[config.mk]
export PLATFORM = ihp-sg13g2
export DESIGN_NAME = vexp_flat
export DESIGN_NICKNAME = d
export VERILOG_FILES = /design/src/rtl/vexp_if.sv /design/src/rtl/vexp.sv /design/src/flat_wrapper.sv
export SDC_FILE = /design/constraint.sdc
export NUM_CORES = 1
export LEC_CHECK = 0
export BUFFER_PORTS_ARGS = -buffer_cell sg13g2_buf_4
export CORE_ASPECT_RATIO = 1.75
export CORE_MARGIN = 30
export CORE_UTILIZATION = 55
export CTS_BUF_LIST = sg13g2_buf_8
export DETAILED_ROUTE_END_ITERATION = 7
export PLACE_DENSITY = 0.7
export SLEW_MARGIN = 20
export SYNTH_ARGS = -nofsm -noshare
export SYNTH_HDL_FRONTEND = slang
export SYNTH_SLANG_ARGS = --single-unit
[constraint.sdc]
create_clock -name CLK -period 4.5 [get_ports CLK]
set_clock_uncertainty 0.15 [all_clocks]
set_input_delay 0.9 -clock CLK [delete_from_list [all_inputs] [get_ports CLK]]
set_output_delay 0.9 -clock CLK [all_outputs]
set_load 0.05 [all_outputs]
[src/rtl/vexp_if.sv]
// Handshake bundle for the vexp lane: operand in via valid_in/ready_in,
// result out via valid_out/ready_out.
interface vexp_if;
  logic [15:0] operand;
  logic        valid_in;
  logic        ready_in;
  logic [15:0] result;
  logic        valid_out;
  logic        ready_out;

  modport master (
    output operand, valid_in, ready_out,
    input  ready_in, result, valid_out
  );

  modport slave (
    input  operand, valid_in, ready_out,
    output ready_in, result, valid_out
  );
endinterface

[src/rtl/vexp.sv]
// BF16 e^x lane: five register stages computing 2^(x*log2 e) with a
// 16-entry table plus linear interpolation, whole-pipe stall on back-pressure.
module vexp (
  input  logic  CLK,
  input  logic  RST,
  vexp_if.slave vexpif
);
  localparam logic signed [17:0] LOG2E = 18'sh17154;

  logic stall, adv;
  assign stall          = vexpif.valid_out && !vexpif.ready_out;
  assign adv            = !stall;
  assign vexpif.ready_in = adv;

  logic               v1, v2, v3, v4, vout;
  logic               sp1, sp2, sp3, sp4;
  logic [15:0]        sv1, sv2, sv3, sv4;
  logic signed [24:0] s1_fx;
  logic signed [25:0] s2_t;
  logic signed [9:0]  s3_n;
  logic [17:0]        s3_base, s3_diff;
  logic [11:0]        s3_frac;
  logic signed [10:0] s4_e;
  logic [6:0]         s4_m;
  logic [15:0]        result_q;

  assign vexpif.valid_out = vout;
  assign vexpif.result    = result_q;

  function automatic logic [17:0] pow2_tab(input logic [4:0] i);
    case (i)
      5'd0:    pow2_tab = 18'd65536;
      5'd1:    pow2_tab = 18'd68438;
      5'd2:    pow2_tab = 18'd71468;
      5'd3:    pow2_tab = 18'd74631;
      5'd4:    pow2_tab = 18'd77936;
      5'd5:    pow2_tab = 18'd81386;
      5'd6:    pow2_tab = 18'd84990;
      5'd7:    pow2_tab = 18'd88753;
      5'd8:    pow2_tab = 18'd92682;
      5'd9:    pow2_tab = 18'd96785;
      5'd10:   pow2_tab = 18'd101070;
      5'd11:   pow2_tab = 18'd105545;
      5'd12:   pow2_tab = 18'd110218;
      5'd13:   pow2_tab = 18'd115098;
      5'd14:   pow2_tab = 18'd120194;
      5'd15:   pow2_tab = 18'd125515;
      default: pow2_tab = 18'd131072;
    endcase
  endfunction

  // Stage 1: classify specials and convert x to Q9.16
  logic        sgn;
  logic [7:0]  ex;
  logic [6:0]  man;
  logic [7:0]  sig;
  logic        spec_c;
  logic [15:0] sval_c;
  logic [24:0] mag;
  logic signed [24:0] fx_c;

  assign {sgn, ex, man} = vexpif.operand;
  assign sig = {1'b1, man};

  always_comb begin
    spec_c = 1'b1;
    sval_c = '0;
    if (ex == 8'hFF && man != 7'd0)                 sval_c = 16'h7FC0;
    else if (ex == 8'hFF)                           sval_c = sgn ? 16'h0000 : 16'h7F80;
    else if (ex == 8'h00)                           sval_c = 16'h3F80;
    else if (!sgn && vexpif.operand[14:0] >= 15'h42B2) sval_c = 16'h7F80;
    else if (sgn && vexpif.operand[14:0] >= 15'h42AF)  sval_c = 16'h0000;
    else                                            spec_c = 1'b0;
  end

  always_comb begin
    if (ex >= 8'd118) mag = 25'(sig) << (ex - 8'd118);
    else              mag = 25'(sig) >> (8'd118 - ex);
    fx_c = sgn ? -mag : mag;
  end

  // Stage 2: t = x * log2(e), floored to Q9.16
  logic signed [42:0] prod;
  logic signed [25:0] t_c;
  always_comb begin
    prod = s1_fx * LOG2E;
    t_c  = 26'(prod >>> 16);
  end

  // Stage 3: split t into integer n and fraction f, fetch interpolation points
  logic [3:0]  idx_c;
  logic [17:0] base_c, next_c;
  always_comb begin
    idx_c  = s2_t[15:12];
    base_c = pow2_tab({1'b0, idx_c});
    next_c = pow2_tab({1'b0, idx_c} + 5'd1);
  end

  // Stage 4: interpolate 2^f, round mantissa to nearest-even
  logic [29:0]        ip;
  logic [15:0]        pf;
  logic               rup;
  logic [7:0]         mr;
  logic signed [10:0] e_c;
  always_comb begin
    ip  = 30'(s3_diff) * 30'(s3_frac);
    pf  = 16'(s3_base + 18'(ip >> 12));
    rup = pf[8] && ((|pf[7:0]) || pf[9]);
    mr  = {1'b0, pf[15:9]} + {7'd0, rup};
    e_c = 11'(s3_n) + 11'sd127 + $signed({10'd0, mr[7]});
  end

  // Output pack: exponent range checks flush to +0 or saturate to +inf
  logic [15:0] res_c;
  always_comb begin
    if (sp4)                    res_c = sv4;
    else if (s4_e >= 11'sd255)  res_c = 16'h7F80;
    else if (s4_e <= 11'sd0)    res_c = '0;
    else                        res_c = {1'b0, s4_e[7:0], s4_m};
  end

  always_ff @(posedge CLK) begin
    if (RST) begin
      {v1, v2, v3, v4, vout} <= '0;
      result_q <= '0;
    end else if (adv) begin
      v1       <= vexpif.valid_in;
      v2       <= v1;
      v3       <= v2;
      v4       <= v3;
      vout     <= v4;
      result_q <= res_c;
    end
  end

  always_ff @(posedge CLK) begin
    if (adv) begin
      sp1     <= spec_c;
      sv1     <= sval_c;
      s1_fx   <= fx_c;
      sp2     <= sp1;
      sv2     <= sv1;
      s2_t    <= t_c;
      sp3     <= sp2;
      sv3     <= sv2;
      s3_n    <= s2_t[25:16];
      s3_base <= base_c;
      s3_diff <= next_c - base_c;
      s3_frac <= s2_t[11:0];
      sp4     <= sp3;
      sv4     <= sv3;
      s4_e    <= e_c;
      s4_m    <= mr[6:0];
    end
  end
endmodule

[src/flat_wrapper.sv]
// flat-port wrapper written by rule: the top's interface ports become plain ports
module vexp_flat 
  (CLK, RST, vexpif_operand, vexpif_valid_in, vexpif_ready_out, vexpif_ready_in, vexpif_result, vexpif_valid_out);
  vexp_if vexpif_i ();
  input  logic CLK;
  input  logic RST;
  input wire logic [$bits(vexpif_i.operand)-1:0] vexpif_operand;
  input wire logic [$bits(vexpif_i.valid_in)-1:0] vexpif_valid_in;
  input wire logic [$bits(vexpif_i.ready_out)-1:0] vexpif_ready_out;
  output wire logic [$bits(vexpif_i.ready_in)-1:0] vexpif_ready_in;
  output wire logic [$bits(vexpif_i.result)-1:0] vexpif_result;
  output wire logic [$bits(vexpif_i.valid_out)-1:0] vexpif_valid_out;
  assign vexpif_i.operand = vexpif_operand;
  assign vexpif_i.valid_in = vexpif_valid_in;
  assign vexpif_i.ready_out = vexpif_ready_out;
  assign vexpif_ready_in = vexpif_i.ready_in;
  assign vexpif_result = vexpif_i.result;
  assign vexpif_valid_out = vexpif_i.valid_out;
  vexp u_core (.CLK(CLK), .RST(RST), .vexpif(vexpif_i));
endmodule
[ihp-sg13g2_excerpts/config.mk]
# Some lines of ihp-sg13g2/config.mk
# A value set with ?= is a default, which the design's own settings replace.
export DONT_USE_CELLS += \
sg13g2_lgcp_1 \
sg13g2_sighold \
sg13g2_slgcp_1 \
sg13g2_dfrbp_2
export MIN_ROUTING_LAYER    ?= Metal2
export MAX_ROUTING_LAYER    ?= Metal5
[ihp-sg13g2_excerpts/tech.lef]
# Some lines of ihp-sg13g2/lef/sg13g2_tech.lef
LAYER Metal2
  TYPE ROUTING ;
  DIRECTION VERTICAL ;
  PITCH 0.48 ;
  WIDTH 0.20 ;
END Metal2
LAYER Metal3
  TYPE ROUTING ;
  DIRECTION HORIZONTAL ;
  PITCH 0.42 ;
  WIDTH 0.20 ;
END Metal3
LAYER Metal4
  TYPE ROUTING ;
  DIRECTION VERTICAL ;
  PITCH 0.48 ;
  WIDTH 0.20 ;
END Metal4
LAYER Metal5
  TYPE ROUTING ;
  DIRECTION HORIZONTAL ;
  PITCH 0.42 ;
  WIDTH 0.20 ;
END Metal5
# Some lines of ihp-sg13g2/lef/sg13g2_stdcell.lef
SITE CoreSite
  CLASS CORE ;
  SIZE 0.48 BY 3.78 ;
END CoreSite
[ihp-sg13g2_excerpts/setRC.tcl]
# Some lines of ihp-sg13g2/setRC.tcl
# Resistance in kohm and capacitance in pF, per um of wire. Final timing uses extracted values instead.
set_layer_rc -layer Metal2 -resistance 2.53519E-03 -capacitance 1.69121E-04
set_layer_rc -layer Metal3 -resistance 1.54329E-03 -capacitance 1.82832E-04
set_layer_rc -layer Metal4 -resistance 6.31424E-04 -capacitance 1.66454E-04
set_layer_rc -layer Metal5 -resistance 6.84051E-04 -capacitance 8.57431E-05
set_wire_rc -signal -resistance 2.07259E-03 -capacitance 1.73072E-04
set_wire_rc -clock -resistance 2.48603E-03 -capacitance 1.44812E-04
[ihp-sg13g2_excerpts/cells.lib]
/* Parts of the Liberty data used for synthesis and timing (excerpt, values as in the source). It
   holds, for a selection of cell families, the type with the most total area after synthesis (run
   1). It also covers part of the worst setup path after layout (run 1). Delay tables are given for
   some arcs of that path. Everything else is left out. */
/* ihp-sg13g2/lib/sg13g2_stdcell_typ_1p20V_25C.lib */
library (sg13g2_stdcell_typ_1p20V_25C) {
  delay_model : table_lookup;
  capacitive_load_unit (1,pf);
  leakage_power_unit : "1pW";
  time_unit : "1ns";
  voltage_unit : "1V";
  input_threshold_pct_fall : 50;
  input_threshold_pct_rise : 50;
  nom_temperature : 25;
  nom_voltage : 1.2;
  output_threshold_pct_fall : 50;
  output_threshold_pct_rise : 50;
  slew_lower_threshold_pct_fall : 20;
  slew_lower_threshold_pct_rise : 20;
  slew_upper_threshold_pct_fall : 80;
  slew_upper_threshold_pct_rise : 80;
  operating_conditions (sg13g2_stdcell_typ_1p20V_25C) {
    process : 1;
    temperature : 25;
    voltage : 1.2;
  }
  lu_table_template (TIMING_DELAY_7x7ds1) {
    variable_1 : input_net_transition;
    variable_2 : total_output_net_capacitance;
  }
  cell (sg13g2_buf_1) {
    area : 7.2576;
    pin (X) {
      direction : "output";
      function : "A";
      timing () {
        related_pin : "A";
        timing_sense : positive_unate;
        timing_type : combinational;
        cell_fall (TIMING_DELAY_7x7ds1) {
          index_1 ("0.0186, 0.0966, 0.174, 0.3294, 0.6408, 1.263, 2.5074");
          index_2 ("0.001, 0.0234, 0.039, 0.0648, 0.108, 0.18, 0.3");
          values ( \
            "0.0526983, 0.107891, 0.142774, 0.200168, 0.296146, 0.455843, 0.722237", \
            "0.0854813, 0.142136, 0.177085, 0.234525, 0.330515, 0.491617, 0.756459", \
            "0.105421, 0.163464, 0.198522, 0.256115, 0.352066, 0.511884, 0.778005", \
            "0.132725, 0.194589, 0.229552, 0.287209, 0.383192, 0.54323, 0.809102", \
            "0.16867, 0.237272, 0.27227, 0.32979, 0.425438, 0.585066, 0.851331", \
            "0.212305, 0.292907, 0.329177, 0.387075, 0.482603, 0.641712, 0.908017", \
            "0.262584, 0.362418, 0.402889, 0.463657, 0.559591, 0.719389, 0.985341" \
          );
        }
      }
    }
    pin (A) {
      direction : "input";
      capacitance : 0.00226339;
    }
  }
  cell (sg13g2_dfrbpq_1) {
    area : 48.9888;
    cell_leakage_power : 510.516;
    pin (Q) {
      direction : "output";
      function : "IQ";
    }
    pin (CLK) {
      direction : "input";
      capacitance : 0.00276968;
    }
    pin (D) {
      direction : "input";
      capacitance : 0.00141962;
    }
    pin (RESET_B) {
      direction : "input";
      capacitance : 0.00508666;
    }
    ff (IQ,IQN) {
      clear : "RESET_B'";
      clocked_on : "CLK";
      next_state : "D";
    }
  }
  cell (sg13g2_nand2_1) {
    area : 7.2576;
    cell_leakage_power : 81.2456;
    pin (Y) {
      direction : "output";
      function : "!(A*B)";
    }
    pin (A) {
      direction : "input";
      capacitance : 0.00288593;
    }
    pin (B) {
      direction : "input";
      capacitance : 0.00297812;
    }
  }
  cell (sg13g2_nor3_2) {
    area : 16.3296;
    pin (Y) {
      direction : "output";
      function : "!(A+B+C)";
      timing () {
        related_pin : "C";
        timing_sense : negative_unate;
        timing_type : combinational;
        cell_fall (TIMING_DELAY_7x7ds1) {
          index_1 ("0.0186, 0.0966, 0.174, 0.3294, 0.6408, 1.263, 2.5074");
          index_2 ("0.001, 0.0468, 0.078, 0.1296, 0.216, 0.36, 0.6");
          values ( \
            "0.0219158, 0.0750388, 0.109612, 0.166759, 0.262387, 0.421814, 0.687382", \
            "0.0433905, 0.121461, 0.158881, 0.217158, 0.312757, 0.472176, 0.737876", \
            "0.0543906, 0.156197, 0.200116, 0.263631, 0.361862, 0.52141, 0.786924", \
            "0.0677191, 0.208145, 0.264289, 0.341338, 0.451942, 0.617763, 0.884254", \
            "0.0840272, 0.283749, 0.360884, 0.462441, 0.600295, 0.792951, 1.07718", \
            "0.100625, 0.386853, 0.497984, 0.638178, 0.825801, 1.07197, 1.41163", \
            "0.110892, 0.514108, 0.677646, 0.884244, 1.14497, 1.48558, 1.93061" \
          );
        }
      }
    }
    pin (A) {
      direction : "input";
      capacitance : 0.00575969;
    }
    pin (B) {
      direction : "input";
      capacitance : 0.0057518;
    }
    pin (C) {
      direction : "input";
      capacitance : 0.00557185;
    }
  }
  cell (sg13g2_o21ai_1) {
    area : 9.072;
    cell_leakage_power : 126.64;
    pin (Y) {
      direction : "output";
      function : "!((A1+A2)*B1)";
    }
    pin (A1) {
      direction : "input";
      capacitance : 0.00337155;
    }
    pin (A2) {
      direction : "input";
      capacitance : 0.0033406;
    }
    pin (B1) {
      direction : "input";
      capacitance : 0.00320963;
    }
  }
  cell (sg13g2_xnor2_1) {
    area : 14.5152;
    cell_leakage_power : 194.767;
    pin (Y) {
      direction : "output";
      function : "!(A^B)";
    }
    pin (A) {
      direction : "input";
      capacitance : 0.00562179;
    }
    pin (B) {
      direction : "input";
      capacitance : 0.00508831;
    }
  }
}
After elaboration in Yosys (flattened, before gate mapping)
Memory sizes are Yosys's and may differ from the RTL's. A register that Yosys moved wholly into a read port is not among the register bits.
Cells that the tools add are included.
{"block": "word_totals", "reg_bits": 214, "romBits": 512, "in_bits": 20, "word_cells": 68, "n_memories": 2}
{"memory": "(name not given)", "words": 16, "word_bits": 16, "read_ports": 1, "rd_ports_with_merged_regs": 1, "write_ports": 0, "line": "vexp.sv:31", "source": "case (i)"}
{"memory": "(name not given)", "words": 16, "word_bits": 16, "read_ports": 1, "rd_ports_with_merged_regs": 0, "write_ports": 0, "line": "vexp.sv:31"}
{"block": "classes", "n_addsub": 9, "multipliers": 2, "magnitude_cmp": 5, "eq_ne": 1, "n_shift": 2, "muxes": 12, "n_reduce_logical": 13}
{"op": "16-bit two-way mux", "n": 4}
{"op": "25-bit two-way mux", "n": 2}
{"op": "15-bit two-way mux", "n": 3}
{"op": "25-bit by 16-bit multiplier with 40-bit output (second input constant)", "n": 1}
{"op": "15-bit greater-or-equal comparator (second input constant)", "n": 2}
{"op": "18-bit by 12-bit multiplier with 28-bit output", "n": 1}
{"op": "25-bit negator", "n": 1}
{"op": "8-bit by 8-bit << shifter with 25-bit output", "n": 1}
{"op": "8-bit by 8-bit right shift with 25-bit output", "n": 1}
{"op": "18-bit two-way mux", "n": 1}
{"op": "18-bit subtractor", "n": 1}
{"op": "16-bit adder", "n": 1}
{"op": "10-bit by 8-bit adder with 11-bit output (second input constant)", "n": 1}
{"op": "11-bit by 2-bit adder with 11-bit output", "n": 1}
{"op": "11-bit by 9-bit greater-or-equal comparator with 1-bit output (second input constant)", "n": 1}
{"op": "11-bit by 1-bit less-or-equal comparator with 1-bit output (second input constant)", "n": 1}
{"op": "7-bit by 1-bit adder with 8-bit output", "n": 1}
{"op": "8-bit equality test (second input constant)", "n": 1}
{"op": "8-bit by 7-bit greater-or-equal comparator with 1-bit output (second input constant)", "n": 1}
{"op": "8-bit zero test", "n": 1}
{"op": "8-bit OR reduction", "n": 1}
{"op": "7-bit by 8-bit subtractor with 8-bit output (first input constant)", "n": 1}
{"op": "8-bit by 7-bit subtractor with 8-bit output (second input constant)", "n": 1}
{"op": "7-bit nonzero test", "n": 1}
{"op": "other kinds (7)", "n": 13}

Logic depth before layout (Yosys ltp)
Gate-level depths: netlist (run 1).
{"block": "depth", "depth_word": 7, "ltp_mapped": 46}

Least setup slack after synthesis (run 1)
OpenSTA, ideal clock, no wires.
{"block": "synth_path", "path_type": "register to register", "startpoint": "register u_core.s3_diff[2]", "endpoint": "register u_core.s4_e[8]", "setup_time_ns": 0.128, "arrival_ns": 4.627, "required_ns": 4.222, "setup_slack_ns": -0.405, "stages_incl_launch_ff": 45, "n_path_buf": 14, "synth_period_minus_slack_ns": 4.905, "path_cell_list": "dfrbpq_1 > buf_16 > nand2_1 > xnor2_1 > xnor2_1 > o21ai_1 > buf_1 > nand3_1 > buf_2 > and4_1 > buf_1 > or4_1 > buf_2 > xnor2_1 > o21ai_1 > a22oi_1 > buf_1 > or4_1 > (+9 left out) > o21ai_1 > a21o_1 > nand4_1 > a22oi_1 > or3_1 > buf_1 > and3_1 > buf_4 > or4_1 > mux2_1 > a21oi_2 > and2_2 > buf_8 > nor3_2 > a21o_2 > buf_8 > xnor2_1 > o21ai_1"}
{"block": "synth_via", "elab_chain_cells": 7}
{"item": "start, declared", "line": "vexp.sv:21", "source": "logic [17:0] s3_base, s3_diff;"}
{"item": "start signal, assigned", "line": "vexp.sv:148", "source": "s3_diff <= next_c - base_c;"}
{"item": "18-bit by 12-bit multiplier with 28-bit output *", "line": "vexp.sv:106", "source": "ip = 30'(s3_diff) * 30'(s3_frac);"}
{"item": "16-bit adder *", "line": "vexp.sv:107", "source": "pf = 16'(s3_base + 18'(ip >> 12));"}
{"item": "8-bit OR reduction", "line": "vexp.sv:108", "source": "rup = pf[8] && ((|pf[7:0]) || pf[9]);"}
{"item": "1-bit logical OR", "line": "vexp.sv:108"}
{"item": "1-bit logical AND", "line": "vexp.sv:108"}
{"item": "7-bit by 1-bit adder with 8-bit output *", "line": "vexp.sv:109", "source": "mr = {1'b0, pf[15:9]} + {7'd0, rup};"}
{"item": "11-bit by 2-bit adder with 11-bit output *", "line": "vexp.sv:110", "source": "e_c = 11'(s3_n) + 11'sd127 + $signed({10'd0, mr[7]});"}
{"item": "end signal, assigned", "line": "vexp.sv:152", "source": "s4_e <= e_c;"}
{"item": "end, declared", "line": "vexp.sv:23", "source": "logic signed [10:0] s4_e;"}
Mark *: on every way between the ends. The rest lies on a longest branch, timed or not.
A chain may end at the register's enable or synchronous reset.

Worst setup path in the final report (run 1)
{"block": "layout_path", "startpoint": "register u_core.s3_diff[4]", "endpoint": "register u_core.s4_e[8]"}
The elaborated chain is that of the path after synthesis.

Cells and area after synthesis (run 1), for the excerpt's cell types
{"lib_cell": "dfrbpq_1", "n": 177, "area_um2": 8671.0}
{"lib_cell": "xnor2_1", "n": 513, "area_um2": 7446.3}
{"lib_cell": "nand2_1", "n": 671, "area_um2": 4869.8}
{"lib_cell": "o21ai_1", "n": 531, "area_um2": 4817.2}
{"lib_cell": "buf_1", "n": 372, "area_um2": 2699.8}
{"lib_cell": "nor3_2", "n": 3, "area_um2": 49.0}
{"lib_cell": "types not in the excerpt (34)", "n": 2565, "area_um2": 27018.5}
{"lib_cell": "all cells", "n": 4832, "area_um2": 55571.7}

Slew, load and delay along the final worst setup path (run 1)
Loads are pin plus wire capacitance. Wire resistance can move a delay away from a plain table lookup.
{"block": "layout_launch", "path_type": "register to register", "launch_clock_arrival_ns": 0.3217}
{"lib_cell": "dfrbpq_2", "pins": "CLK->Q", "edges": "rise->rise", "wire_delay_in_ns": 0.0000, "input_slew_ns": 0.0333, "load_pF": 0.0234, "cell_delay_ns": 0.2095, "t_out_ns": 0.5313}
{"lib_cell": "buf_8", "pins": "A->X", "edges": "rise->rise", "wire_delay_in_ns": 0.0003, "input_slew_ns": 0.0593, "load_pF": 0.0318, "cell_delay_ns": 0.0874, "t_out_ns": 0.6189}
{"lib_cell": "a22oi_1", "pins": "A1->Y", "edges": "rise->fall", "wire_delay_in_ns": 0.0014, "input_slew_ns": 0.0301, "load_pF": 0.0038, "cell_delay_ns": 0.0615, "t_out_ns": 0.6818}
{"lib_cell": "o21ai_1", "pins": "A2->Y", "edges": "fall->rise", "wire_delay_in_ns": 0.0000, "input_slew_ns": 0.0541, "load_pF": 0.0155, "cell_delay_ns": 0.1759, "t_out_ns": 0.8577}
{"lib_cell": "xor2_1", "pins": "A->X", "edges": "rise->rise", "wire_delay_in_ns": 0.0003, "input_slew_ns": 0.1830, "load_pF": 0.0106, "cell_delay_ns": 0.1927, "t_out_ns": 1.0508}
{"lib_cell": "buf_1", "pins": "A->X", "edges": "rise->rise", "wire_delay_in_ns": 0.0000, "input_slew_ns": 0.1227, "load_pF": 0.0069, "cell_delay_ns": 0.1076, "t_out_ns": 1.1584}
{"lib_cell": "xnor2_1", "pins": "A->Y", "edges": "rise->rise", "wire_delay_in_ns": 0.0000, "input_slew_ns": 0.0403, "load_pF": 0.0083, "cell_delay_ns": 0.1057, "t_out_ns": 1.2641}
{"lib_cell": "xnor2_1", "pins": "B->Y", "edges": "rise->fall", "wire_delay_in_ns": 0.0001, "input_slew_ns": 0.1081, "load_pF": 0.0176, "cell_delay_ns": 0.1500, "t_out_ns": 1.4141}
{"lib_cell": "buf_1", "pins": "A->X", "edges": "fall->fall", "wire_delay_in_ns": 0.0003, "input_slew_ns": 0.1198, "load_pF": 0.0042, "cell_delay_ns": 0.0996, "t_out_ns": 1.5141}
{"lib_cell": "buf_1", "pins": "A->X", "edges": "fall->fall", "wire_delay_in_ns": 0.0000, "input_slew_ns": 0.0264, "load_pF": 0.0107, "cell_delay_ns": 0.0799, "t_out_ns": 1.5941}
{"lib_cell": "a221oi_1", "pins": "C1->Y", "edges": "fall->rise", "wire_delay_in_ns": 0.0001, "input_slew_ns": 0.0419, "load_pF": 0.0042, "cell_delay_ns": 0.0930, "t_out_ns": 1.6872}
{"lib_cell": "nor3_1", "pins": "A->Y", "edges": "rise->fall", "wire_delay_in_ns": 0.0000, "input_slew_ns": 0.1234, "load_pF": 0.0072, "cell_delay_ns": 0.0854, "t_out_ns": 1.7726}
{"lib_cell": "(+15 left out)"}
{"lib_cell": "a22oi_1", "pins": "B1->Y", "edges": "rise->fall", "wire_delay_in_ns": 0.0000, "input_slew_ns": 0.0539, "load_pF": 0.0134, "cell_delay_ns": 0.1052, "t_out_ns": 3.7705}
{"lib_cell": "buf_1", "pins": "A->X", "edges": "fall->fall", "wire_delay_in_ns": 0.0002, "input_slew_ns": 0.1052, "load_pF": 0.0044, "cell_delay_ns": 0.0963, "t_out_ns": 3.8670}
{"lib_cell": "or3_1", "pins": "B->X", "edges": "fall->fall", "wire_delay_in_ns": 0.0000, "input_slew_ns": 0.0263, "load_pF": 0.0139, "cell_delay_ns": 0.1740, "t_out_ns": 4.0410}
{"lib_cell": "and3_2", "pins": "B->X", "edges": "fall->fall", "wire_delay_in_ns": 0.0001, "input_slew_ns": 0.0670, "load_pF": 0.0215, "cell_delay_ns": 0.1328, "t_out_ns": 4.1739}
{"lib_cell": "or4_1", "pins": "C->X", "edges": "fall->fall", "wire_delay_in_ns": 0.0003, "input_slew_ns": 0.0485, "load_pF": 0.0040, "cell_delay_ns": 0.1876, "t_out_ns": 4.3618}
{"lib_cell": "mux2_1", "pins": "A0->X", "edges": "fall->fall", "wire_delay_in_ns": 0.0000, "input_slew_ns": 0.0444, "load_pF": 0.0074, "cell_delay_ns": 0.1289, "t_out_ns": 4.4908}
{"lib_cell": "a21oi_2", "pins": "A2->Y", "edges": "fall->rise", "wire_delay_in_ns": 0.0001, "input_slew_ns": 0.0464, "load_pF": 0.0095, "cell_delay_ns": 0.0862, "t_out_ns": 4.5771}
{"lib_cell": "and2_2", "pins": "B->X", "edges": "rise->rise", "wire_delay_in_ns": 0.0001, "input_slew_ns": 0.0693, "load_pF": 0.0203, "cell_delay_ns": 0.1410, "t_out_ns": 4.7182}
{"lib_cell": "nor3_2", "pins": "C->Y", "edges": "rise->fall", "wire_delay_in_ns": 0.0004, "input_slew_ns": 0.0581, "load_pF": 0.0204, "cell_delay_ns": 0.0604, "t_out_ns": 4.7791}
{"lib_cell": "a21o_2", "pins": "A1->X", "edges": "fall->fall", "wire_delay_in_ns": 0.0004, "input_slew_ns": 0.0718, "load_pF": 0.0128, "cell_delay_ns": 0.1568, "t_out_ns": 4.9363}
{"lib_cell": "xnor2_1", "pins": "B->Y", "edges": "fall->fall", "wire_delay_in_ns": 0.0001, "input_slew_ns": 0.0441, "load_pF": 0.0072, "cell_delay_ns": 0.1078, "t_out_ns": 5.0443}
{"lib_cell": "o21ai_1", "pins": "A2->Y", "edges": "fall->rise", "wire_delay_in_ns": 0.0001, "input_slew_ns": 0.0657, "load_pF": 0.0046, "cell_delay_ns": 0.1026, "t_out_ns": 5.1470}
{"block": "layout_path_end", "arrival_ns": 5.1470, "required_ns": 4.5405, "setup_slack_ns": -0.6065}

==> results of run 1 <==
==> cell usage in the layout (no fill, tap or decap), types with 4 or more instances in the layout <==
| cell | synthesis | layout |
|---|---|---|
| sg13g2_nor4_1 | 35 | 26 |
| sg13g2_or2_1 | 95 | 95 |
| sg13g2_nand2_2 | 7 | 25 |
| sg13g2_xnor2_1 | 513 | 513 |
| sg13g2_nor2_1 | 389 | 370 |
| sg13g2_and3_1 | 33 | 30 |
| sg13g2_buf_4 | 45 | 57 |
| sg13g2_buf_8 | 36 | 124 |
| sg13g2_dfrbpq_2 | 0 | 16 |
| sg13g2_inv_1 | 148 | 159 |
| sg13g2_nor2b_1 | 81 | 78 |
| sg13g2_nand2b_1 | 110 | 108 |
| sg13g2_and2_2 | 1 | 6 |
| sg13g2_xor2_1 | 203 | 203 |
| sg13g2_or3_1 | 26 | 26 |
| sg13g2_a21oi_2 | 7 | 49 |
| sg13g2_a21o_1 | 112 | 112 |
| sg13g2_nand2_1 | 671 | 653 |
| sg13g2_inv_2 | 1 | 4 |
| sg13g2_a21oi_1 | 372 | 330 |
| sg13g2_nor3_2 | 3 | 9 |
| sg13g2_buf_2 | 92 | 185 |
| sg13g2_nor2_2 | 0 | 19 |
| sg13g2_tiehi | 1 | 177 |
| sg13g2_nand4_1 | 65 | 65 |
| sg13g2_nor4_2 | 2 | 11 |
| sg13g2_a22oi_1 | 138 | 138 |
| sg13g2_buf_1 | 372 | 1309 |
| sg13g2_or4_1 | 10 | 10 |
| sg13g2_and2_1 | 136 | 131 |
| sg13g2_dfrbpq_1 | 177 | 161 |
| sg13g2_nand3_1 | 136 | 136 |
| sg13g2_nor3_1 | 74 | 68 |
| sg13g2_o21ai_1 | 531 | 531 |
| sg13g2_a221oi_1 | 79 | 79 |
| sg13g2_nand3b_1 | 17 | 17 |
| sg13g2_mux2_1 | 80 | 79 |
| sg13g2_and4_1 | 14 | 14 |
==> metal layers <==
| metal | share of wire (%) | track usage (%) |
|---|---|---|
| Metal3 | 30 | 11.9 |
| Metal2 | 58 | 33.5 |
| Metal4 | 12 | 1.67 |
| Metal5 | 0.0016 | 0 |
==> logic make-up (layout without fill, tap and decap cells) <==
logic type	Yosys count	after routing	synth area share, %
simple gates	1905	1905	28.8
xor+xnor	716	716	18.7
mux	81	81	2.68
flops	177	177	15.6
buf+inv	711	1841	11.9
other cells	2	178	0.0261
compound gates	1240	1240	22.3
==> worst max-delay path, delay by kind of cell, from the launching register on <==
family / cells / cell delay, ps
AO/OA/AOI/OAI: 15 / 1850
AND/OR/NAND/NOR: 10 / 1270
buffers and inverters: 8 / 830
XOR/XNOR: 4 / 560
flip-flops: 1 / 210
multiplexers: 1 / 130
==> through the flow <==
step	utilization, %	TNS (ps)	instances
floorplan	-	-1440	5008
global placement	62.4	-6060	5864
detailed placement	62.4	-11830	5865
CTS	65.7	-5040	6125
global route	66.3	-25790	6138
finish	66.3	-11260	6138
==> registers in the layout, indices dropped and copies added, names as in the netlist, 3 cells and up <==
| name | flops |
|---|---|
| u_core.sv3 | 3 |
| u_core.s4_m | 7 |
| u_core.sv2 | 3 |
| u_core.s3_diff | 18 |
| u_core.sv4 | 3 |
| u_core.s3_base | 16 |
| u_core.s4_e | 11 |
| u_core.s3_frac | 12 |
| u_core.s1_fx | 25 |
| u_core.base_c | 16 |
| u_core.s2_t | 26 |
| u_core.sv1 | 3 |
| u_core.vexpif.result | 15 |
| u_core.s3_n | 10 |
==> repair_timing <==
item | in CTS | in global routing
endpoints found under the setup margin | 36 | 51
endpoints found under the hold margin | 0 | 0
pin swaps | 202 | 135
setup buffers | 202 | 53
gates resized for setup | 145 | 93
==> layout make-up <==
| class | instances | area [um2] |
|---|---|---|
| Sequential cell | 177 | 8700 |
| Timing Repair Buffer | 1628 | 13900 |
| Multi-Input combinational cell | 3942 | 40800 |
| Tie cell | 178 | 1290 |
| Inverter | 149 | 831 |
| Clock buffer | 49 | 1160 |
| Fill cell | 5656 | 34000 |
| Clock inverter | 15 | 81.6 |
==> worst paths after layout <==
kind / slack, ps / startpoint / to
worst max-delay path: -610 / u_core.s3_diff[4] / u_core.s4_e[8]
worst min-delay path: 130 / u_core.s2_t[23] / u_core.s3_n[7]
worst max register to register: -610 / u_core.s3_diff[4] / u_core.s4_e[8]
worst min register to register: 130 / u_core.s2_t[23] / u_core.s3_n[7]
==> impl_results.rst, run 1 <==
.. list-table::
   :header-rows: 1

   * - Metric
     - Value
   * - FMAX
     - 0.196 GHz
   * - Critical setup path kind
     - flop to flop
   * - Vias in the first global route
     - 31,800
   * - Remaining global-route overflow
     - 0
   * - CTS tree
     - done
   * - Type of element launching the critical path
     - flop
   * - Die Width
     - 300 um
   * - Number of core rows
     - 111
   * - Largest driver fanout on the critical path
     - 5
   * - Layout overhead on the synthesized area
     - 20.1%
   * - Number of antenna violations at the first check in global routing
     - 0
   * - Antenna Diode Count
     - 0
   * - Hold_buf cts
     - 0
   * - Measured slew at the worst slew-check pin
     - 731 ps
   * - Worst hold path class
     - flop to flop
   * - Num Clock Sinks
     - 177
   * - Share of the synthesized area in the top cell type
     - 15.6%
   * - Max-slew headroom
     - 70.8%
   * - Final clock period utilization by the worst path
     - 113%
   * - Routed length on Metal4
     - 15,500 um
   * - Failing checks
     - max-fanout violations, negative setup slack
   * - Maximum level of the CTS H-tree
     - 5
   * - Drc violations
     - 0
   * - Wire length of the first global-routing pass
     - 199,000 um
   * - Drt via density
     - 5.94
   * - Placed wire-length estimate
     - 105,000 um
   * - Reported max-cap violation count
     - 0
   * - Most common cell in the netlist
     - sg13g2_nand2_1
   * - CP Data Required Time
     - 4540 ps
   * - Cell area after synthesis
     - 55,600 um2
   * - Average footprint of a synthesized cell
     - 11.5 um2
   * - Initial DRC count
     - 2,810
   * - Hold path cells
     - 2
   * - Count of different cell masters after synthesis
     - 40
   * - Delay of the slowest cell on the worst path
     - 220 ps
   * - Port-buffer cells
     - 36
   * - GRT Util Overall
     - 11.2%
   * - Effective utilization at floorplan
     - 55.2%
   * - Total length of routed wires
     - 127,000 um
   * - Final standard cell area without fillers
     - 66,700 um2
   * - Final hold violation count
     - 0
   * - Metal2 routed wirelength after detailed routing
     - 73,400 um
   * - Register-to-Register Path Depth
     - 38
   * - Worst endpoint data arrival time
     - 5150 ps
   * - Final Max Tran Viols
     - 0
   * - Ports placed on the boundary
     - 38
   * - Most used cell, CP
     - sg13g2_o21ai_1
   * - Core outline area
     - 101,000 um2
   * - Die area
     - 144,000 um2
   * - Pin count of the biggest net entering global routing
     - 17
   * - Unrepaired setup endpoints after global routing
     - true
   * - Final weighted congestion in routability-driven placement
     - 0.538
   * - Die Y
     - 481 um
   * - Worst slack at placement
     - -626 ps
   * - Synth Register Bits
     - 177
   * - Metal3 wirelength from detailed routing
     - 38,100 um
   * - Via Count
     - 36,500
   * - Endpoint type of the worst setup path
     - flop
   * - Highest-delay cell along the critical path
     - sg13g2_a221oi_1
   * - Warnings, synthesis
     - 1
   * - Leading cell types by count after synthesis
     - 671 x sg13g2_nand2_1, 531 x sg13g2_o21ai_1, 513 x sg13g2_xnor2_1, 389 x sg13g2_nor2_1
   * - Number of max-fanout violations in the final report
     - 1
   * - Clk Latency, worst-skew pair
     - 330 ps
   * - Share of cells above drive strength 1
     - 8.44%
   * - Post-synthesis cell type with the largest combined area
     - sg13g2_dfrbpq_1
   * - Count of nets left with antenna violations after detail routing
     - 0
   * - Post-layout minimum cycle time
     - 5110 ps
   * - TritonCTS Buffers
     - 49
   * - First-pass detailed-route iteration total
     - 5
   * - Number of well taps
     - 0
   * - Clock-pin slew of the registers on the worst-case setup and hold paths
     - 30 ps
   * - Status
     - complete, but fails checks
   * - Primary FF master, synth
     - sg13g2_dfrbpq_1
   * - Root buffer cell
     - sg13g2_buf_8
   * - Final setup viols
     - 37
   * - WL per Instance
     - 20.7 um
   * - Top cells by area, synth
     - sg13g2_dfrbpq_1 16%, sg13g2_xnor2_1 13%, sg13g2_nand2_1 8.8%
   * - Syn Inst Count
     - 4,832
   * - Final worst hold slack
     - 133 ps
   * - Fraction of the yosys area taken by sequential cells
     - 15.6%
   * - Post-place instance area
     - 62,800 um2
   * - Maximum buffer depth of the clock tree
     - 3
   * - Worst setup margin
     - -607 ps
   * - Number of nets in the finished design
     - 6,145
Power of run 1 is left out: the tool's default activity adds up to more than one toggle a clock period on the data nets, which glitch-free logic cannot reach.
==> run 2: changes to the inputs <==
--- a/config.mk
+++ b/config.mk
@@ -5,13 +5,14 @@
 export SDC_FILE = /design/constraint.sdc
 export NUM_CORES = 1
 export LEC_CHECK = 0
+export ABC_AREA = 1
 export BUFFER_PORTS_ARGS = -buffer_cell sg13g2_buf_4
 export CORE_ASPECT_RATIO = 1.75
 export CORE_MARGIN = 30
 export CORE_UTILIZATION = 55
 export CTS_BUF_LIST = sg13g2_buf_8
 export DETAILED_ROUTE_END_ITERATION = 7
-export PLACE_DENSITY = 0.7
+export PLACE_DENSITY = 0.71
 export SLEW_MARGIN = 20
 export SYNTH_ARGS = -nofsm -noshare
 export SYNTH_HDL_FRONTEND = slang
==> run 2 against run 1 <==
Net effect:
- the run still ends with max-fanout violations, negative setup slack unresolved
- critical path depth rose by 8
- die area fell by 18%
- setup slack better by 280 ps
- largest cell class unchanged
==> impl_results.rst, run 2 <==
.. list-table::
   :header-rows: 1

   * - Metric
     - Value
   * - Cell area after synthesis
     - 44,000 um2 (-21%)
   * - Max-slew headroom
     - 75.4% (+4.6 points)
   * - Status
     - complete, but fails checks
   * - Initial DRC count
     - 1,743 (-38%)
   * - Warnings, synthesis
     - 1 (unchanged)
   * - Failing checks
     - max-fanout violations, negative setup slack
   * - Largest registers in the final layout
     - u_core.s2_t x26, u_core.s1_fx x25, u_core.s3_diff x18
   * - Worst endpoint data arrival time
     - 4880 ps (-270 ps)
   * - End of the worst register-to-register path
     - u_core.s4_e[9]
   * - Wire length of the first global-routing pass
     - 143,000 um (-28%)
   * - Critical setup path kind
     - flop to flop
   * - FMAX
     - 0.207 GHz (+5.7%)
   * - Fraction of the yosys area taken by sequential cells
     - 19.7% (+4.1 points)
   * - Die Y
     - 434 um (-9.7%)
   * - Placed wire-length estimate
     - 78,900 um (-25%)
   * - Final weighted congestion in routability-driven placement
     - 0.523 (-2.8%)
   * - Layout overhead on the synthesized area
     - 18.5%
   * - Final Max Tran Viols
     - 0 (unchanged)
   * - Drc violations
     - 0 (unchanged)
   * - Effective utilization at floorplan
     - 55.7% (+0.51 points)
   * - Number of core rows
     - 98 (-12%)
   * - Final clock period utilization by the worst path
     - 107% (-6.2 points)
   * - Root buffer cell
     - sg13g2_buf_8
   * - Ports placed on the boundary
     - 38 (unchanged)
   * - Top cells by area, synth
     - sg13g2_dfrbpq_1 20%, sg13g2_xnor2_1 14%, sg13g2_nand2_1 12%
   * - Syn Inst Count
     - 3,949 (-18%)
   * - Beginning of the critical path
     - u_core.s3_diff[2]
   * - Average footprint of a synthesized cell
     - 11.1 um2 (-3.2%)
   * - Share of the synthesized area in the top cell type
     - 19.7% (+4.1 points)
   * - Final setup viols
     - 14 (-62%)
   * - Most common cell after layout, fill and taps aside
     - sg13g2_buf_1
   * - Via Count
     - 26,200 (-28%)
   * - Maximum buffer depth of the clock tree
     - 3 (unchanged)
   * - Number of antenna violations at the first check in global routing
     - 0 (unchanged)
   * - CP Data Required Time
     - 4550 ps (about the same)
   * - TritonCTS Buffers
     - 49 (unchanged)
   * - Delay of the slowest cell on the worst path
     - 230 ps (about the same)
   * - Number of max-fanout violations in the final report
     - 1 (unchanged)
   * - Number of well taps
     - 0 (unchanged)
   * - Pin count of the biggest net entering global routing
     - 17 (unchanged)
   * - Antenna Diode Count
     - 0 (unchanged)
   * - Area of the multi-input gates
     - 31,200 um2 (-23%)
   * - Setup slack of the worst register-to-register path
     - -330 ps (+280 ps)
   * - Crit path to
     - u_core.s4_e[9]
   * - Core outline area
     - 78,900 um2 (-22%)
   * - Measured slew at the worst slew-check pin
     - 617 ps (-114 ps)
   * - Drt via density
     - 5.38 (-9.5%)
   * - Register-to-Register Path Depth
     - 46 (+21%)
   * - WL per Instance
     - 19.0 um (-8.3%)
   * - Hold_buf cts
     - 0 (unchanged)
   * - Reported max-cap violation count
     - 0 (unchanged)
   * - Vias in the first global route
     - 22,600 (-29%)
   * - Reg-to-reg critical path startpoint
     - u_core.s3_diff[2]
   * - Synth Register Bits
     - 177 (unchanged)
   * - Count of nets left with antenna violations after detail routing
     - 0 (unchanged)
   * - Worst hold path class
     - flop to flop
   * - Highest-delay cell along the critical path
     - sg13g2_dfrbpq_2
   * - Count of different cell masters after synthesis
     - 35 (-13%)
   * - Final hold violation count
     - 0 (unchanged)
   * - GRT Util Overall
     - 9.93% (-1.2 points)
   * - Primary FF master, synth
     - sg13g2_dfrbpq_1
   * - Remaining global-route overflow
     - 0 (unchanged)
   * - Fillers
     - 4,520 (-20%)
   * - Clk Latency, worst-skew pair
     - 320 ps (about the same)
   * - CTS tree
     - done
   * - Post-synthesis cell type with the largest combined area
     - sg13g2_dfrbpq_1
   * - Largest driver fanout on the critical path
     - 6 (+1)
   * - Most used cell, CP
     - sg13g2_nand2_2
   * - Die Width
     - 274 um (-8.8%)
   * - Leading cell types by count after synthesis
     - 744 x sg13g2_nand2_1, 438 x sg13g2_inv_1, 437 x sg13g2_xnor2_1, 429 x sg13g2_nor2_1, 318 x sg13g2_a21oi_1
   * - Worst slack at placement
     - -370 ps (+256 ps)
   * - First-pass detailed-route iteration total
     - 5 (unchanged)
   * - Top library cells by usage in the layout, fill and taps aside
     - 771 x sg13g2_buf_1, 712 x sg13g2_nand2_1, 449 x sg13g2_inv_1
   * - Unrepaired setup endpoints after global routing
     - true
   * - Maximum level of the CTS H-tree
     - 5 (unchanged)
   * - Share of cells above drive strength 1
     - 7.33% (-1.1 points)
   * - Die area
     - 119,000 um2 (-18%)
   * - Flip-flop count of the largest register after layout
     - 26 (unchanged)
   * - Num Clock Sinks
     - 177 (unchanged)
   * - Endpoint type of the worst setup path
     - flop
   * - Launch point of the worst hold path
     - u_core.s2_t[16]
   * - Worst setup margin
     - -330 ps (+277 ps)
   * - Type of element launching the critical path
     - flop
   * - Setup TNS Final
     - -3250 ps (+8010 ps)
   * - Post-layout minimum cycle time
     - 4830 ps (-277 ps)
   * - Clock-pin slew of the registers on the worst-case setup and hold paths
     - 30 ps (about the same)
   * - Register bank with the most flops
     - u_core.s2_t
   * - Most common cell in the netlist
     - sg13g2_nand2_1
   * - Port-buffer cells
     - 36 (unchanged)
   * - Reg area
     - 8710 um2 (+0.13%)
   * - Number of nets in the finished design
     - 4,888 (-20%)
   * - Total length of routed wires
     - 92,700 um (-27%)
[run 2: cell families after synthesis]
kind of cell	Yosys count	share of synthesized area [%]
AO/OA/AOI/OAI	629	13.7
XOR/XNOR	702	23.2
buffers and inverters	637	10.0
flip-flops	177	19.7
multiplexers	22	0.908
other	2	0.0330
AND/OR/NAND/NOR	1780	32.5
[run 2: critical path: cells and delay by family (launching register included)]
family / cells / cell delay (ps)
AND/OR/NAND/NOR: 27 / 1900
XOR/XNOR: 12 / 1740
buffers and inverters: 5 / 480
flip-flops: 1 / 230
AO/OA/AOI/OAI: 2 / 200
[run 2: cell type report]
class / instances / share of cell area, %
multi-input combinational: 3133 / 59.9
timing repair buffer: 886 / 13.8
tie: 178 / 2.48
clock buffer: 49 / 2.22
clock inverter: 15 / 0.157
inverter: 443 / 4.66
sequential: 177 / 16.7
[run 2: worst min-delay path by stage]
stage	to	slack (ps)	depth (start not counted)
2_1_floorplan	u_core.s4_e[8]	120	2
3_3_place_gp	u_core.s4_e[8]	130	2
3_5_place_dp	u_core.s4_e[8]	130	2
4_1_cts	u_core.s4_e[6]	120	2
5_1_grt	u_core.s3_n[0]	90	2
6_report	u_core.s3_n[0]	130	2
[run 2: metal layers]
metal	wire, um	GRT usage (%)	share of wire [%]
Metal3	25200	9.78	27
Metal5	32	0	0.035
Metal2	55900	31.4	60
Metal4	11600	1.11	13
[run 2: what timing repair did]
| item | CTS | global route |
|---|---|---|
| endpoints found under the setup margin | 13 | 42 |
| resized for setup | 36 | 99 |
| setup buffers | 65 | 91 |
| pin swaps | 42 | 121 |
| cloned | 0 | 0 |
[run 2: per-stage QoR]
step	cells	area [um2]	utilization [%]	hold WS, ps
2_1_floorplan	4125	45300	-	117
5_1_grt	4881	52100	66.0	94.0
4_1_cts	4799	51100	64.8	124
6_report	4881	52100	66.0	134
3_5_place_dp	4671	49300	62.4	132
3_3_place_gp	4671	49300	62.4	126
Power of run 2 is left out for the same reason.
==> run 3: changes to the inputs <==
--- a/config.mk
+++ b/config.mk
@@ -8,7 +8,6 @@
 export ABC_AREA = 1
 export BUFFER_PORTS_ARGS = -buffer_cell sg13g2_buf_4
 export CORE_ASPECT_RATIO = 1.75
-export CORE_MARGIN = 30
 export CORE_UTILIZATION = 55
 export CTS_BUF_LIST = sg13g2_buf_8
 export DETAILED_ROUTE_END_ITERATION = 7
==> run 3 against run 2 <==
Net effect:
- the run still ends with max-fanout violations, negative setup slack unresolved
- hold slack better by 5.0 ps
- maximum frequency is 2.9% lower
- first-iteration DRC count is 4.0% lower
- non-clock buffer count up 2
- wire length is 1.5% higher
- cell count is essentially flat
- cell area increased by 0.21%
- die area decreased by 14%
- register-to-register slack worse by 140 ps
- global-route usage increased by 2.1 points
- setup slack lost 140 ps
- utilization rose by 0.14 points
==> impl_results.rst, run 3 (synthesized netlist as in run 2, its figures left out) <==
.. list-table::
   :header-rows: 1

   * - Metric
     - Value
   * - Die Width
     - 249 um (-9.1%)
   * - Count of nets left with antenna violations after detail routing
     - 0 (unchanged)
   * - Final setup viols
     - 15 (+1)
   * - Reported max-cap violation count
     - 0 (unchanged)
   * - Die Y
     - 409 um (-5.8%)
   * - Beginning of the critical path
     - u_core.s3_frac[5]
   * - Antenna Diode Count
     - 0 (unchanged)
   * - Register-to-Register Path Depth
     - 49 (+6.5%)
   * - Type of element launching the critical path
     - flop
   * - Number of standard cells in the layout, taps in and fillers out
     - 4,883 (+0.041%)
   * - Unrepaired setup endpoints after global routing
     - true
   * - Final worst hold slack
     - 139 ps (+5.00 ps)
   * - Category of cells accounting for the largest share of critical-path delay
     - buffers and inverters
   * - Drt via density
     - 5.40 (+0.41%)
   * - Register bank with the most flops
     - u_core.s2_t
   * - Worst hold path class
     - flop to flop
   * - Path length in cells of the critical path
     - 49 (+6.5%)
   * - Largest driver fanout on the critical path
     - 7 (+1)
   * - Reg-to-reg critical path startpoint
     - u_core.s3_frac[5]
   * - Metal3 wirelength from detailed routing
     - 25,200 um (about the same)
   * - FMAX
     - 0.201 GHz (-2.9%)
   * - Delay of the slowest cell on the worst path
     - 230 ps (about the same)
   * - Effective utilization at floorplan
     - 55.7% (unchanged)
   * - Fillers
     - 4,583 (+1.4%)
   * - Status
     - complete, but fails checks
   * - Area of the multi-input gates
     - 31,300 um2 (about the same)
   * - Count of buffering cells on the critical path with inverters included
     - 25 (+20)
   * - Final Max Tran Viols
     - 0 (unchanged)
   * - Reg area
     - 8710 um2 (about the same)
   * - Number of max-fanout violations in the final report
     - 1 (unchanged)
   * - Wire length of the first global-routing pass
     - 146,000 um (+2.1%)
   * - WL per Instance
     - 19.3 um (+1.5%)
   * - Placed wire-length estimate
     - 79,900 um (+1.2%)
   * - Metal2 routed wirelength after detailed routing
     - 57,300 um (+2.4%)
   * - Setup TNS Final
     - -4610 ps (-1360 ps)
   * - Endpoint type of the worst setup path
     - flop
   * - Failing checks
     - max-fanout violations, negative setup slack
   * - Top library cells by usage in the layout, fill and taps aside
     - 763 x sg13g2_buf_1, 705 x sg13g2_nand2_1, 444 x sg13g2_inv_1
   * - Share of cells above drive strength 1
     - 7.78% (+0.45 points)
   * - CTS tree
     - done
   * - Port-buffer cells
     - 36 (unchanged)
   * - Initial DRC count
     - 1,674 (-4.0%)
   * - CP Data Required Time
     - 4540 ps (about the same)
   * - Flip-flop count of the largest register after layout
     - 26 (unchanged)
   * - Most common cell after layout, fill and taps aside
     - sg13g2_buf_1
   * - Most used cell, CP
     - sg13g2_buf_1
   * - Root buffer cell
     - sg13g2_buf_8
   * - End of the worst register-to-register path
     - u_core.s4_m[0]
   * - Number of nets in the finished design
     - 4,890 (+0.041%)
   * - Die area
     - 102,000 um2 (-14%)
   * - Count of placed standard cells including taps
     - 4,683 (+0.26%)
   * - Pin count of the biggest net entering global routing
     - 17 (unchanged)
   * - Post-layout minimum cycle time
     - 4970 ps (+143 ps)
   * - Vias in the first global route
     - 23,000 (+1.9%)
   * - Layout overhead on the synthesized area
     - 18.7%
   * - Critical setup path kind
     - flop to flop
   * - Max-slew headroom
     - 77.0% (+1.6 points)
   * - Clock-pin slew of the registers on the worst-case setup and hold paths
     - 30 ps (about the same)
   * - Setup slack of the worst register-to-register path
     - -470 ps (-140 ps)
   * - Maximum buffer depth of the clock tree
     - 3 (unchanged)
   * - Final hold violation count
     - 0 (unchanged)
   * - First-pass detailed-route iteration total
     - 5 (unchanged)
   * - Hold path cells
     - 2 (unchanged)
   * - Maximum level of the CTS H-tree
     - 5 (unchanged)
   * - Number of core rows
     - 98 (unchanged)
   * - Measured slew at the worst slew-check pin
     - 575 ps (-41.1 ps)
   * - Drc violations
     - 0 (unchanged)
   * - Highest-delay cell along the critical path
     - sg13g2_dfrbpq_2
   * - Final clock period utilization by the worst path
     - 110% (+3.2 points)
   * - Total length of routed wires
     - 94,100 um (+1.5%)
   * - Routed length on Metal4
     - 11,700 um (+0.43%)
   * - Ports placed on the boundary
     - 38 (unchanged)
   * - Number of well taps
     - 0 (unchanged)
   * - Worst setup margin
     - -472 ps (-143 ps)
   * - GRT Util Overall
     - 12.0% (+2.1 points)
   * - Crit path to
     - u_core.s4_m[0]
   * - Core outline area
     - 78,900 um2 (unchanged)
   * - Final weighted congestion in routability-driven placement
     - 0.526 (+0.54%)
   * - Remaining global-route overflow
     - 0 (unchanged)
   * - TritonCTS Buffers
     - 49 (unchanged)
   * - Num Clock Sinks
     - 177 (unchanged)
   * - Via Count
     - 26,400 (+0.45%)
   * - Util after Layout
     - 66.1% (+0.14 points)
   * - Largest registers in the final layout
     - u_core.s2_t x26, u_core.s1_fx x25, u_core.s3_diff x18
   * - Hold_buf cts
     - 0 (unchanged)
   * - Clk Latency, worst-skew pair
     - 320 ps (about the same)
   * - Number of antenna violations at the first check in global routing
     - 0 (unchanged)
   * - Worst endpoint data arrival time
     - 5010 ps (+130 ps)
[run 3: cell count changes in the layout (fill, tap and decap cells not counted), sizes merged]
cell / previous run / this run
buf: 935 / 937
[run 3: repair_timing]
action	CTS	global route
setup endpoints to repair	13	42
setup buffers	95	68
pin swaps	49	136
gates cloned	0	0
gates resized for setup	67	103
[run 3: cell type report]
class / count / area share, %
clock inverters: 15 / 0.156
flip-flops and latches: 177 / 16.7
tie cells: 178 / 2.47
inverters: 443 / 4.67
clock buffers: 49 / 2.21
repair buffers: 888 / 13.9
multi-input cells: 3133 / 59.9
[run 3: tightest hold or removal path, stage by stage, from the launching register on]
cell	delay, ps
sg13g2_dfrbpq_1	170
sg13g2_nand2_1	40
sg13g2_o21ai_1	40
[run 3: how the worst min path moves through the flow]
stage / from / endpoint / slack (ps)
2_1_floorplan: u_core.s4_e[8] / u_core.s4_e[8] / 120
3_3_place_gp: u_core.s4_e[8] / u_core.s4_e[8] / 130
3_5_place_dp: u_core.s4_e[8] / u_core.s4_e[8] / 130
4_1_cts: u_core.s3_n[2] / u_core.s4_e[2] / 110
5_1_grt: u_core.s3_n[2] / u_core.s4_e[2] / 120
6_report: u_core.s4_e[8] / u_core.s4_e[8] / 140
[run 3: metal layers]
metal	up-vias	GRT usage [%]	share of wire, %
Metal1	14100	-	-
Metal2	11100	37.2	61
Metal3	1160	11.8	27
Metal4	10	1.95	12
Metal5	-	0	0.015
[run 3: through the flow]
step           cell area [um2]  setup WS (ps)
5_1_grt                  52200           -838
6_report                 52200           -472
3_3_place_gp             49400           -178
3_5_place_dp             49400           -306
2_1_floorplan            45300            141
4_1_cts                  51600           -131
Power of run 3 is left out for the same reason.
